[src/rtl/mealy_step_pkg.sv]
// Shared types and helpers for the programmable increment/shift Mealy sequencer.
package mealy_step_pkg;

  typedef enum logic {
    MODE_INC = 1'b0,
    MODE_SHL = 1'b1
  } mode_e;

  // One output entry per {state, in} combination.
  function automatic int unsigned tbl_depth(input int unsigned state_w);
    return 32'd1 << (state_w + 32'd1);
  endfunction

  // 2-bit state, 2-bit output image: 000/001->11, 010->10, 011->11, 100/101->00, 110/111->10
  localparam logic [15:0] DEFAULT_TABLE = 16'hA0EF;

endpackage

[src/rtl/mealy_out_table.sv]
// Output lookup table: synchronous write, asynchronous reset to a fixed image,
// combinational read (a same-cycle read of the written entry returns the old value).
module mealy_out_table #(
  parameter int unsigned ADDR_W = 3,
  parameter int unsigned DATA_W = 2,
  parameter int unsigned DEPTH  = 8,
  parameter logic [DATA_W*DEPTH-1:0] RESET_IMAGE = '0
) (
  input  logic              clk_i,
  input  logic              reset_i,
  input  logic              we_i,
  input  logic [ADDR_W-1:0] waddr_i,
  input  logic [DATA_W-1:0] wdata_i,
  input  logic [ADDR_W-1:0] raddr_i,
  output logic [DATA_W-1:0] rdata_o
);

  logic [DATA_W-1:0] mem [DEPTH];

  always_ff @(posedge clk_i or posedge reset_i) begin
    if (reset_i) begin
      for (int unsigned i = 0; i < DEPTH; i++) begin
        mem[i] <= RESET_IMAGE[i*DATA_W +: DATA_W];
      end
    end else if (we_i) begin
      mem[waddr_i] <= wdata_i;
    end
  end

  assign rdata_o = mem[raddr_i];

endmodule

[src/rtl/mealy_step_fsm.sv]
// Programmable increment/shift Mealy sequencer with load, event flags and a
// saturating step counter; output comes from a runtime-writable table.
module mealy_step_fsm
  import mealy_step_pkg::*;
#(
  parameter int unsigned STATE_W = 2,
  parameter int unsigned OUT_W   = 2,
  parameter int unsigned CNT_W   = 8,
  parameter bit          REG_OUT = 1'b0,
  parameter logic [OUT_W*tbl_depth(STATE_W)-1:0] RESET_TABLE = DEFAULT_TABLE
) (
  input  logic               clk_i,
  input  logic               reset_i,
  input  logic               en_i,
  input  logic               in_i,
  input  logic               load_i,
  input  logic [STATE_W-1:0] load_val_i,
  input  logic               tbl_we_i,
  input  logic [STATE_W:0]   tbl_addr_i,
  input  logic [OUT_W-1:0]   tbl_data_i,
  output logic [OUT_W-1:0]   out_o,
  output logic [STATE_W-1:0] state_o,
  output logic               wrap_o,
  output logic               zero_o,
  output logic [CNT_W-1:0]   step_cnt_o
);

  localparam int unsigned DEPTH = tbl_depth(STATE_W);

  logic [STATE_W-1:0] state_q, state_d;
  logic               wrap_q, wrap_d;
  logic               zero_q, zero_d;
  logic [CNT_W-1:0]   cnt_q, cnt_d;
  logic [OUT_W-1:0]   tbl_rd;
  mode_e              mode;

  assign mode = mode_e'(in_i);

  always_ff @(posedge clk_i or posedge reset_i) begin
    if (reset_i) begin
      state_q <= '0;
      wrap_q  <= 1'b0;
      zero_q  <= 1'b0;
      cnt_q   <= '0;
    end else begin
      state_q <= state_d;
      wrap_q  <= wrap_d;
      zero_q  <= zero_d;
      cnt_q   <= cnt_d;
    end
  end

  // Load overrides a step on the same edge, so it also suppresses that step's flags.
  always_comb begin
    state_d = state_q;
    wrap_d  = 1'b0;
    zero_d  = 1'b0;
    cnt_d   = cnt_q;
    if (load_i) begin
      state_d = load_val_i;
      cnt_d   = '0;
    end else if (en_i) begin
      unique case (mode)
        MODE_INC: begin
          state_d = state_q + STATE_W'(1);
          wrap_d  = &state_q;
        end
        MODE_SHL: begin
          state_d = state_q << 1;
          zero_d  = (state_q != '0) && (state_d == '0);
        end
        default: state_d = state_q;
      endcase
      if (cnt_q != '1) begin
        cnt_d = cnt_q + CNT_W'(1);
      end
    end
  end

  mealy_out_table #(
    .ADDR_W      (STATE_W + 1),
    .DATA_W      (OUT_W),
    .DEPTH       (DEPTH),
    .RESET_IMAGE (RESET_TABLE)
  ) u_table (
    .clk_i   (clk_i),
    .reset_i (reset_i),
    .we_i    (tbl_we_i),
    .waddr_i (tbl_addr_i),
    .wdata_i (tbl_data_i),
    .raddr_i ({state_q, in_i}),
    .rdata_o (tbl_rd)
  );

  generate
    if (REG_OUT) begin : g_reg_out
      logic [OUT_W-1:0] out_q;
      always_ff @(posedge clk_i or posedge reset_i) begin
        if (reset_i) out_q <= '0;
        else         out_q <= tbl_rd;
      end
      assign out_o = out_q;
    end else begin : g_comb_out
      assign out_o = tbl_rd;
    end
  endgenerate

  assign state_o    = state_q;
  assign wrap_o     = wrap_q;
  assign zero_o     = zero_q;
  assign step_cnt_o = cnt_q;

endmodule

[config.mk]
export PLATFORM = ihp-sg13g2
export DESIGN_NAME = mealy_step_fsm
export DESIGN_NICKNAME = d
export VERILOG_FILES = /design/src/rtl/mealy_step_pkg.sv /design/src/rtl/mealy_out_table.sv /design/src/rtl/mealy_step_fsm.sv
export SDC_FILE = /design/constraint.sdc
export NUM_CORES = 1
export LEC_CHECK = 0
export BUFFER_PORTS_ARGS = -buffer_cell sg13g2_buf_1
export CORE_ASPECT_RATIO = 1.75
export CORE_MARGIN = 20
export CORE_UTILIZATION = 30
export CTS_CLUSTER_SIZE = 4
export DETAILED_ROUTE_END_ITERATION = 10
export GPL_TIMING_DRIVEN = 0
export SETUP_SLACK_MARGIN = 0.1
export SYNTH_ARGS = -nofsm -noshare
export SYNTH_HDL_FRONTEND = slang
export SYNTH_HIERARCHICAL = 1
export SYNTH_SLANG_ARGS = --single-unit
[constraint.sdc]
create_clock -name clk_i -period 1.8 [get_ports clk_i]
set_input_delay 0.36 -clock clk_i [delete_from_list [all_inputs] [get_ports clk_i]]
set_output_delay 0.36 -clock clk_i [all_outputs]
set_load 0.01 [all_outputs]
==> impl_metrics.env, run 1 <==
export IMPL_slowest_delay_ns=0.28
export IMPL_globalRouteOverflowTotal=0
export IMPL_cp_common_cell="buf_1"
export IMPL_synth_cell_types=22
export IMPL_post_dp_cell_area_sq_mm=0.002772
export IMPL_yosys_area_top_type_share=0.5415
export IMPL_fanout_violations=0
export IMPL_fin_crit_sh=0.8779
export IMPL_cts_htree_levels=2
export IMPL_setup_slack_ns=0.2198
export IMPL_hold_viol_final=0
export IMPL_dpl_hpwl_um=3655
export IMPL_diodes=0
export IMPL_cts_tree="built"
export IMPL_tns_ns=0
export IMPL_drt_first_pass_iters=4
export IMPL_fp_row_count=31
export IMPL_path_clk_slew_ns=0.05
export IMPL_critPathMaxFanout=8
export IMPL_wl_metal4_um=231
export IMPL_hold_ws_ns=0.2927
export IMPL_hold_buffers=0
export IMPL_setup_violations=0
export IMPL_slowest_stage="mux4_1"
export IMPL_layout_drive_gt1_share=0.05263
export IMPL_track_usage=0.03465
export IMPL_antenna_found_initial=0
export IMPL_drt_total_wl_um=4412
export IMPL_drtIter0Drc=75
export IMPL_finClkSkew_ns=0.001957
export IMPL_crit_type="register to output port"
export IMPL_synth_top_cell_by_area="dfrbpq_1"
export IMPL_fin_util=0.3513
export IMPL_max_cap_violations=0
export IMPL_area_delta_synth_final_pct=12.32
export IMPL_drcViolationCount=0
export IMPL_yosys_top_cells_area="dfrbpq_1 54%, mux2_1 12%, a21oi_1 4.7%, mux4_1 4.5%, o21ai_1 3.6%"
export IMPL_wl_metal3_um=1840
export IMPL_gp_congestion=0.5060
export IMPL_cp_data_arrival_time_ns=1.22
export IMPL_worstPathRequired_ns=1.44
export IMPL_hold_class="register to register"
export IMPL_cts_buffer_depth=2
export IMPL_grt_pass1_vias=979
export IMPL_synth_nets=146
export IMPL_syn_area_sq_mm=0.002533
export IMPL_avgSynthCellArea_sq_um=19.04
export IMPL_start_kind="register"
export IMPL_grt_max_degree=9
export IMPL_wirelength_metal2_um=2340
export IMPL_viasPerCell=6.211
export IMPL_layout_nets=186
export IMPL_slew_violations=0
export IMPL_fmax_mhz=632.8
export IMPL_relSlewSlack=0.8984
export IMPL_ant_nets=0
export IMPL_yosys_register_bits=28
export IMPL_stdcell_area_sq_mm=0.002845
export IMPL_min_period_ns=1.580
export IMPL_worst_pin_slew_ns=0.2548
export IMPL_grt_pass1_wl_um=6451
export IMPL_fp_dieH_um=161.6
export IMPL_postCtsSetupBuffers=0
export IMPL_die_w_um=109.5
export IMPL_coreArea_sq_mm=0.008099
export IMPL_path_buf_inv=3
export IMPL_rsz0062_at_grt="false"
export IMPL_clk_latency_ns=0.20
export IMPL_crit_family="buffers and inverters"
export IMPL_p_leak_nw=337.0
export IMPL_end_kind="output port"
export IMPL_num_vias=1062
export IMPL_die_area_sq_mm=0.01768
export IMPL_io_buffer_count=26
export IMPL_max_vdd_ir_drop_v=0.002079
export IMPL_ys_seq_area_frac=0.5415
export IMPL_pre_cts_slack_ns=0.4275
export IMPL_ioPinCount=27
export IMPL_yosys_warnings=4
export IMPL_crit_chain="buf_4 > buf_1 > mux4_1 > mux2_1 > buf_1"
export IMPL_cts_resized=0
export IMPL_cts_buffers=5
export IMPL_status="finished clean"
export IMPL_wire_per_inst_um=25.80
export IMPL_powerDensity_mw_per_mm2=478.3
export IMPL_clock_sinks=28
export IMPL_cts_root_buf="buf_4"
export IMPL_synthCells=133
export IMPL_nWellTaps=0
export IMPL_initial_utilization=0.3127
## final cells by class
| class | count | area, sq um |
|---|---|---|
| Fill cell | 536 | 5255 |
| Sequential cell | 28 | 1372 |
| Multi-Input combinational cell | 88 | 1051 |
| Timing Repair Buffer | 33 | 239.5 |
| Clock buffer | 5 | 72.58 |
| Inverter | 13 | 70.76 |
| Buffer | 4 | 39.92 |
## logic make-up (layout without fill, tap and decap cells)
logic type      Yosys count  after routing  synth area share
buf+inv                  17             55           0.04370
flops                    28             28            0.5415
compound gates           23             23           0.08238
mux                      20             20            0.1669
simple gates             45             45            0.1655
## report_power, final
group / internal (W) / switching, W
logic: 0.0000903 / 0.0000697
clock network: 0.000103 / 0.000124
registers: 0.000941 / 0.0000324
total: 0.00113 / 0.000226
## layout by cell type (no fill, tap or decap)
master	instances
nand3b_1	1
a21oi_1	13
nor3_1	8
inv_1	13
nand3_1	5
dfrbpq_1	28
or2_1	1
buf_1	34
mux4_1	3
nand2_1	12
nand2b_1	2
o21ai_1	10
nor2b_2	1
buf_4	6
and2_1	1
nand4_1	3
and4_1	3
buf_2	2
mux2_1	17
and3_1	2
nor2b_1	4
nor2_1	2
## synthesized netlist by cell type (all sizes together)
master,count
a21oi,13
and3,2
inv,13
mux2,17
mux4,3
nor2b,5
o21ai,10
dfrbpq,28
nand3,5
nor2,2
and4,3
nand4,3
nor3,8
buf,4
nand2,12
or2,1
nand2b,2
nand3b,1
and2,1
## metal layers
metal | track usage | vias up | part of all wire
Metal1 | - | 570 | -
Metal2 | 0.09392 | 461 | 0.53
Metal3 | 0.05066 | 31 | 0.42
Metal4 | 0 | 0 | 0.052
Metal5 | 0 | - | 0
## final timing paths
kind                                startpoint        endpoint  slack [ns]  cells after the start
worst max-delay path                state_o[1]        out_o[0]        0.22                      5
worst min-delay path            u_table/mem[0]  u_table/mem[0]        0.29                      2
worst max register to register   step_cnt_o[0]   step_cnt_o[6]        0.88                      4
worst min register to register  u_table/mem[0]  u_table/mem[0]        0.29                      2
max in group asynchronous              reset_i      state_o[0]        1.10                      3
min in group asynchronous              reset_i   step_cnt_o[6]        0.54                      3
## flip-flops by register name (all words and copies together), names as in the netlist
signal       cells
state_o          2
step_cnt_o       8
wrap_o           1
zero_o           1
u_table/mem     16
## tightest hold or removal path: cells and delay by family (launching register included)
kind	cells	cell delay (ns)
AOI/OAI and AO/OA	1	0.04
DFF	1	0.18
and+or+nand+nor	1	0.04
## per-stage QoR
| stage | instances | power [W] |
|---|---|---|
| 6_report | 171 | 0.001361 |
| 5_1_grt | 171 | 0.001412 |
| 4_1_cts | 171 | 0.001374 |
| 3_5_place_dp | 166 | 0.001151 |
| 3_3_place_gp | 159 | 0.001141 |
| 2_1_floorplan | 133 | 0.001091 |
Power figures use the tool's default switching activity.
==> run 2: changes to the inputs <==
CORE_MARGIN = default   (was 20)
==> run 2 against run 1 <==
  * Final cell count unchanged
  * Critical path depth unchanged
  * Largest cell class unchanged
  * Critical endpoint unchanged
  * Clock-buffer cell count unchanged
==> impl_metrics.env, run 2 (synthesis gave the netlist of run 1 again) <==
export IMPL_status="finished clean"
export IMPL_r2r_cells=4
export IMPL_power_share_switching=0.1620
export IMPL_max_cap_violations=0
export IMPL_r2r_start="step_cnt_o[0]"
export IMPL_initial_utilization=0.3127
export IMPL_fanout_violations=0
export IMPL_dpl_hpwl_um=3662
export IMPL_p_clk_frac=0.163
export IMPL_relSlewSlack=0.8966
export IMPL_cts_buffers=5
export IMPL_end_kind="output port"
export IMPL_rrSetupSlack_ns=0.87
export IMPL_layout_nets=186
export IMPL_worstHoldStart="u_table/mem[0]"
export IMPL_p_switching_w=0.0002194
export IMPL_clock_sinks=28
export IMPL_drcViolationCount=0
export IMPL_viasPerCell=6.094
export IMPL_drtIter0Drc=63
export IMPL_powerDensity_mw_per_mm2=476.1
export IMPL_seq_power_share=0.719
export IMPL_diodes=0
export IMPL_grt_pass1_vias=1017
export IMPL_drt_first_pass_iters=4
export IMPL_wire_per_inst_um=25.82
export IMPL_coreArea_sq_mm=0.008099
export IMPL_drt_total_wl_um=4416
export IMPL_pre_cts_slack_ns=0.4455
export IMPL_fp_dieH_um=156.6
export IMPL_largest_register_ff_count=16
export IMPL_ioPinCount=27
export IMPL_hold_buffers=0
export IMPL_final_common_cell="buf_1"
export IMPL_worst_pin_slew_ns=0.2593
export IMPL_cts_tree="built"
export IMPL_die_area_sq_mm=0.01635
export IMPL_max_vdd_ir_drop_v=0.003187
export IMPL_area_delta_synth_final_pct=12.32
export IMPL_worstReg2RegEnd="step_cnt_o[6]"
export IMPL_layout_common_cells="34 x buf_1, 28 x dfrbpq_1, 17 x mux2_1"
export IMPL_setup_violations=0
export IMPL_p_leak_nw=339.0
export IMPL_grt_pass1_wl_um=6847
export IMPL_min_period_ns=1.557
export IMPL_regMostFlops="u_table/mem"
export IMPL_clk_latency_ns=0.20
export IMPL_critPathMaxFanout=8
export IMPL_antenna_found_initial=0
export IMPL_worstPathRequired_ns=1.44
export IMPL_postCtsSetupBuffers=0
export IMPL_tns_ns=0
export IMPL_num_vias=1042
export IMPL_globalRouteOverflowTotal=0
export IMPL_fin_crit_sh=0.8647
export IMPL_crit_type="register to output port"
export IMPL_slew_violations=0
export IMPL_cts_htree_levels=2
export IMPL_cts_root_buf="buf_4"
export IMPL_fp_row_count=31
export IMPL_ant_nets=0
export IMPL_gp_congestion=0.4853
export IMPL_p_comb_frac=0.117
export IMPL_hold_end="u_table/mem[0]"
export IMPL_io_buffer_count=26
export IMPL_hold_viol_final=0
export IMPL_cp_data_arrival_time_ns=1.20
export IMPL_track_usage=0.03997
export IMPL_die_w_um=104.5
export IMPL_rsz0062_at_grt="false"
export IMPL_path_clk_slew_ns=0.05
export IMPL_cts_resized=0
export IMPL_fmax_mhz=642.5
export IMPL_cts_buffer_depth=2
export IMPL_p_int_w=0.001135
export IMPL_hold_class="register to register"
export IMPL_finClkSkew_ns=0.003107
export IMPL_holdPathStages=2
export IMPL_nWellTaps=0
export IMPL_critPathLaunch="state_o[1]"
export IMPL_start_kind="register"
export IMPL_setup_slack_ns=0.2435
export IMPL_layout_drive_gt1_share=0.05263
export IMPL_grt_max_degree=9
[run 2: cell counts in the layout (fill, tap and decap cells not counted)]
No cell type changed its count.
[run 2: cell type report]
cell class / instances / area (sq um)
Buffer: 4 / 39.92
Clock buffer: 5 / 72.58
Fill cell: 536 / 5255
Inverter: 13 / 70.76
Multi-Input combinational cell: 88 / 1051
Sequential cell: 28 / 1372
Timing Repair Buffer: 33 / 239.5
[run 2: through the flow]
step                      instance area, sq um  hold WS (ns)  total power [W]    util  std cells
after global placement                    2722        0.2778         0.001141  0.3360        159
after detailed placement                  2772        0.2796         0.001150  0.3423        166
final                                     2845        0.2863         0.001354  0.3513        171
after global routing                      2845        0.3070         0.001403  0.3513        171
after floorplan                           2533        0.2625         0.001091       -        133
after CTS                                 2845        0.2920         0.001365  0.3513        171
[run 2: power groups by stage]
stage | combinational [W] | clock, W | sequential [W]
2_1_floorplan | 0.000114 | 0 | 0.000976
3_3_place_gp | 0.000154 | 0 | 0.000987
3_5_place_dp | 0.000161 | 0 | 0.000989
4_1_cts | 0.000161 | 0.000226 | 0.000978
5_1_grt | 0.000176 | 0.000243 | 0.000984
6_report | 0.000159 | 0.000221 | 0.000974
[run 2: worst max-delay path by stage]
stage | endpoint | slack, ns | depth (start not counted)
4_1_cts | out_o[0] | 0.22 | 5
3_5_place_dp | out_o[0] | 0.45 | 5
6_report | out_o[0] | 0.24 | 5
2_1_floorplan | out_o[0] | 0.73 | 3
3_3_place_gp | out_o[0] | 0.60 | 3
5_1_grt | out_o[0] | 0.17 | 5
[run 2: worst max-delay path, stage by stage (launching register included)]
cell      delay (ns)
dfrbpq_1        0.23
buf_4           0.12
buf_1           0.17
mux4_1          0.27
mux2_1          0.12
buf_1           0.09
[run 2: routing by layer]
| layer | wire length [um] | share of wire | up-vias | global-route usage |
|---|---|---|---|---|
| Metal1 | - | - | 573 | - |
| Metal2 | 2490 | 0.56 | 428 | 0.1121 |
| Metal3 | 1688 | 0.38 | 41 | 0.05280 |
| Metal4 | 236 | 0.053 | 0 | 0.002982 |
| Metal5 | 0 | 0 | - | 0 |
==> run 3: changes to the inputs <==
CORE_UTILIZATION = 35   (was 30)
clock period = 1.5 ns   (was 1.8 ns; I/O delays follow)
==> run 3 against run 2 <==
  * Sequential share of layout area is 0.48 points lower
  * Utilization up 6.0 points
  * Worst hold slack got worse by 0.0045 ns
  * Clock-buffer cell count stayed put
  * Largest power group unchanged
==> impl_metrics.env, run 3 (synthesis gave the netlist of run 1 again) <==
export IMPL_critPathMaxFanout=8
export IMPL_cp_data_arrival_time_ns=1.02
export IMPL_drcViolationCount=0
export IMPL_die_area_sq_mm=0.01465
export IMPL_gp_congestion=0.4987
export IMPL_grt_pass1_vias=1091
export IMPL_fp_dieH_um=147.5
export IMPL_clk_latency_ns=0.19
export IMPL_viasPerCell=6.364
export IMPL_critPathLaunch="state_o[1]"
export IMPL_min_period_ns=1.322
export IMPL_r2r_cells=4
export IMPL_cts_buffer_depth=2
export IMPL_relSlewSlack=0.9020
export IMPL_worstPathRequired_ns=1.20
export IMPL_die_w_um=99.31
export IMPL_p_total_w=0.001651
export IMPL_fmax_mhz=756.5
export IMPL_cts_buffers=5
export IMPL_status="finished clean"
export IMPL_largest_register_ff_count=16
export IMPL_diodes=0
export IMPL_ioPinCount=27
export IMPL_tns_ns=0
export IMPL_drtIter0Drc=72
export IMPL_nWellTaps=0
export IMPL_finClkSkew_ns=0.002149
export IMPL_track_usage=0.04545
export IMPL_slowest_delay_ns=0.22
export IMPL_globalRouteOverflowTotal=0
export IMPL_holdPathStages=3
export IMPL_antenna_found_initial=0
export IMPL_fp_row_count=29
export IMPL_layout_common_cells="35 x buf_1, 27 x dfrbpq_1, 17 x mux2_1"
export IMPL_fanout_violations=0
export IMPL_path_clk_slew_ns=0.05
export IMPL_drt_first_pass_iters=4
export IMPL_start_kind="register"
export IMPL_layout_drive_gt1_share=0.06358
export IMPL_powerDensity_mw_per_mm2=573.7
export IMPL_ant_nets=0
export IMPL_p_leak_nw=269.0
export IMPL_initial_utilization=0.3619
export IMPL_rsz0062_at_grt="false"
export IMPL_layout_nets=188
export IMPL_end_kind="output port"
export IMPL_slew_violations=0
export IMPL_crit_chain="buf_4 > buf_8 > mux4_1 > mux2_1 > buf_1"
export IMPL_grt_max_degree=9
export IMPL_clock_sinks=28
export IMPL_hold_ws_ns=0.2818
export IMPL_hold_class="primary input to register"
export IMPL_setup_violations=0
export IMPL_r2r_start="step_cnt_o[0]"
export IMPL_finalNonFillerCells=173
export IMPL_dpl_hpwl_um=3712
export IMPL_final_common_cell="buf_1"
export IMPL_max_cap_violations=0
export IMPL_grt_pass1_wl_um=7207
export IMPL_slowest_stage="mux4_1"
export IMPL_cts_htree_levels=2
export IMPL_wire_per_inst_um=27.06
export IMPL_regMostFlops="u_table/mem"
export IMPL_coreArea_sq_mm=0.006998
export IMPL_drt_total_wl_um=4682
export IMPL_cts_root_buf="buf_4"
export IMPL_area_delta_synth_final_pct=13.61
export IMPL_placed_cells=166
export IMPL_post_dp_cell_area_sq_mm=0.002772
export IMPL_worst_pin_slew_ns=0.2458
export IMPL_stdcell_area_sq_mm=0.002878
export IMPL_max_vdd_ir_drop_v=0.003727
export IMPL_num_vias=1101
export IMPL_crit_type="register to output port"
export IMPL_cts_tree="built"
export IMPL_hold_viol_final=0
export IMPL_n_fill_cell=433
export IMPL_io_buffer_count=26
export IMPL_fin_crit_sh=0.8813
export IMPL_worstHoldStart="load_val_i[1]"
[run 3: cell types whose count changed in the layout (fill, tap and decap cells not counted)]
cell,previous run,this run
dfrbpq_2,0,1
buf_8,0,1
dfrbpq_1,28,27
buf_1,34,35
[run 3: what timing repair did]
action	in CTS	in global routing
hold buffers	0	0
gates cloned	0	0
setup buffers	0	2
endpoints found under the setup margin	2	2
resized for setup	3	1
[run 3: critical path: cells and delay by family (launching register included)]
family / cells / cell delay, ns
muxes: 2 / 0.34
DFF: 1 / 0.21
buffers and inverters: 3 / 0.27
[run 3: stage by stage]
stage            util  setup slack, ns
3_3_place_gp   0.3889           0.3811
5_1_grt        0.4112           0.1107
3_5_place_dp   0.3962           0.1750
6_report       0.4112           0.1781
2_1_floorplan       -           0.4871
4_1_cts        0.4078           0.1077
[run 3: routing by layer]
layer / vias up / GRT usage / wire length, um
Metal5: - / 0 / 0
Metal4: 0 / 0 / 100
Metal3: 17 / 0.06358 / 1935
Metal2: 511 / 0.1244 / 2646
Metal1: 573 / - / -
[run 3: path summary, 6_finish.rpt]
check / endpoint / slack (ns)
worst min register to register: u_table/mem[0] / 0.30
worst min-delay path: state_o[1] / 0.28
worst max-delay path: out_o[0] / 0.18
worst max register to register: step_cnt_o[6] / 0.54
max in group asynchronous: state_o[0] / 0.85
min in group asynchronous: step_cnt_o[7] / 0.49
[run 3: cell type report]
class	count	area, sq um	share of cell area
Sequential cell	28	1374	0.4773
Multi-Input combinational cell	88	1051	0.3651
Timing Repair Buffer	35	270.3	0.09395
Clock buffer	5	72.58	0.02522
Inverter	13	70.76	0.02459
Buffer	4	39.92	0.01387
[run 3: where the power goes]
group	total (W)	switching (W)	internal, W
clock	0.000276	0.000152	0.000123
sequential	0.00117	0.0000409	0.00113
combinational	0.000204	0.0000892	0.000114
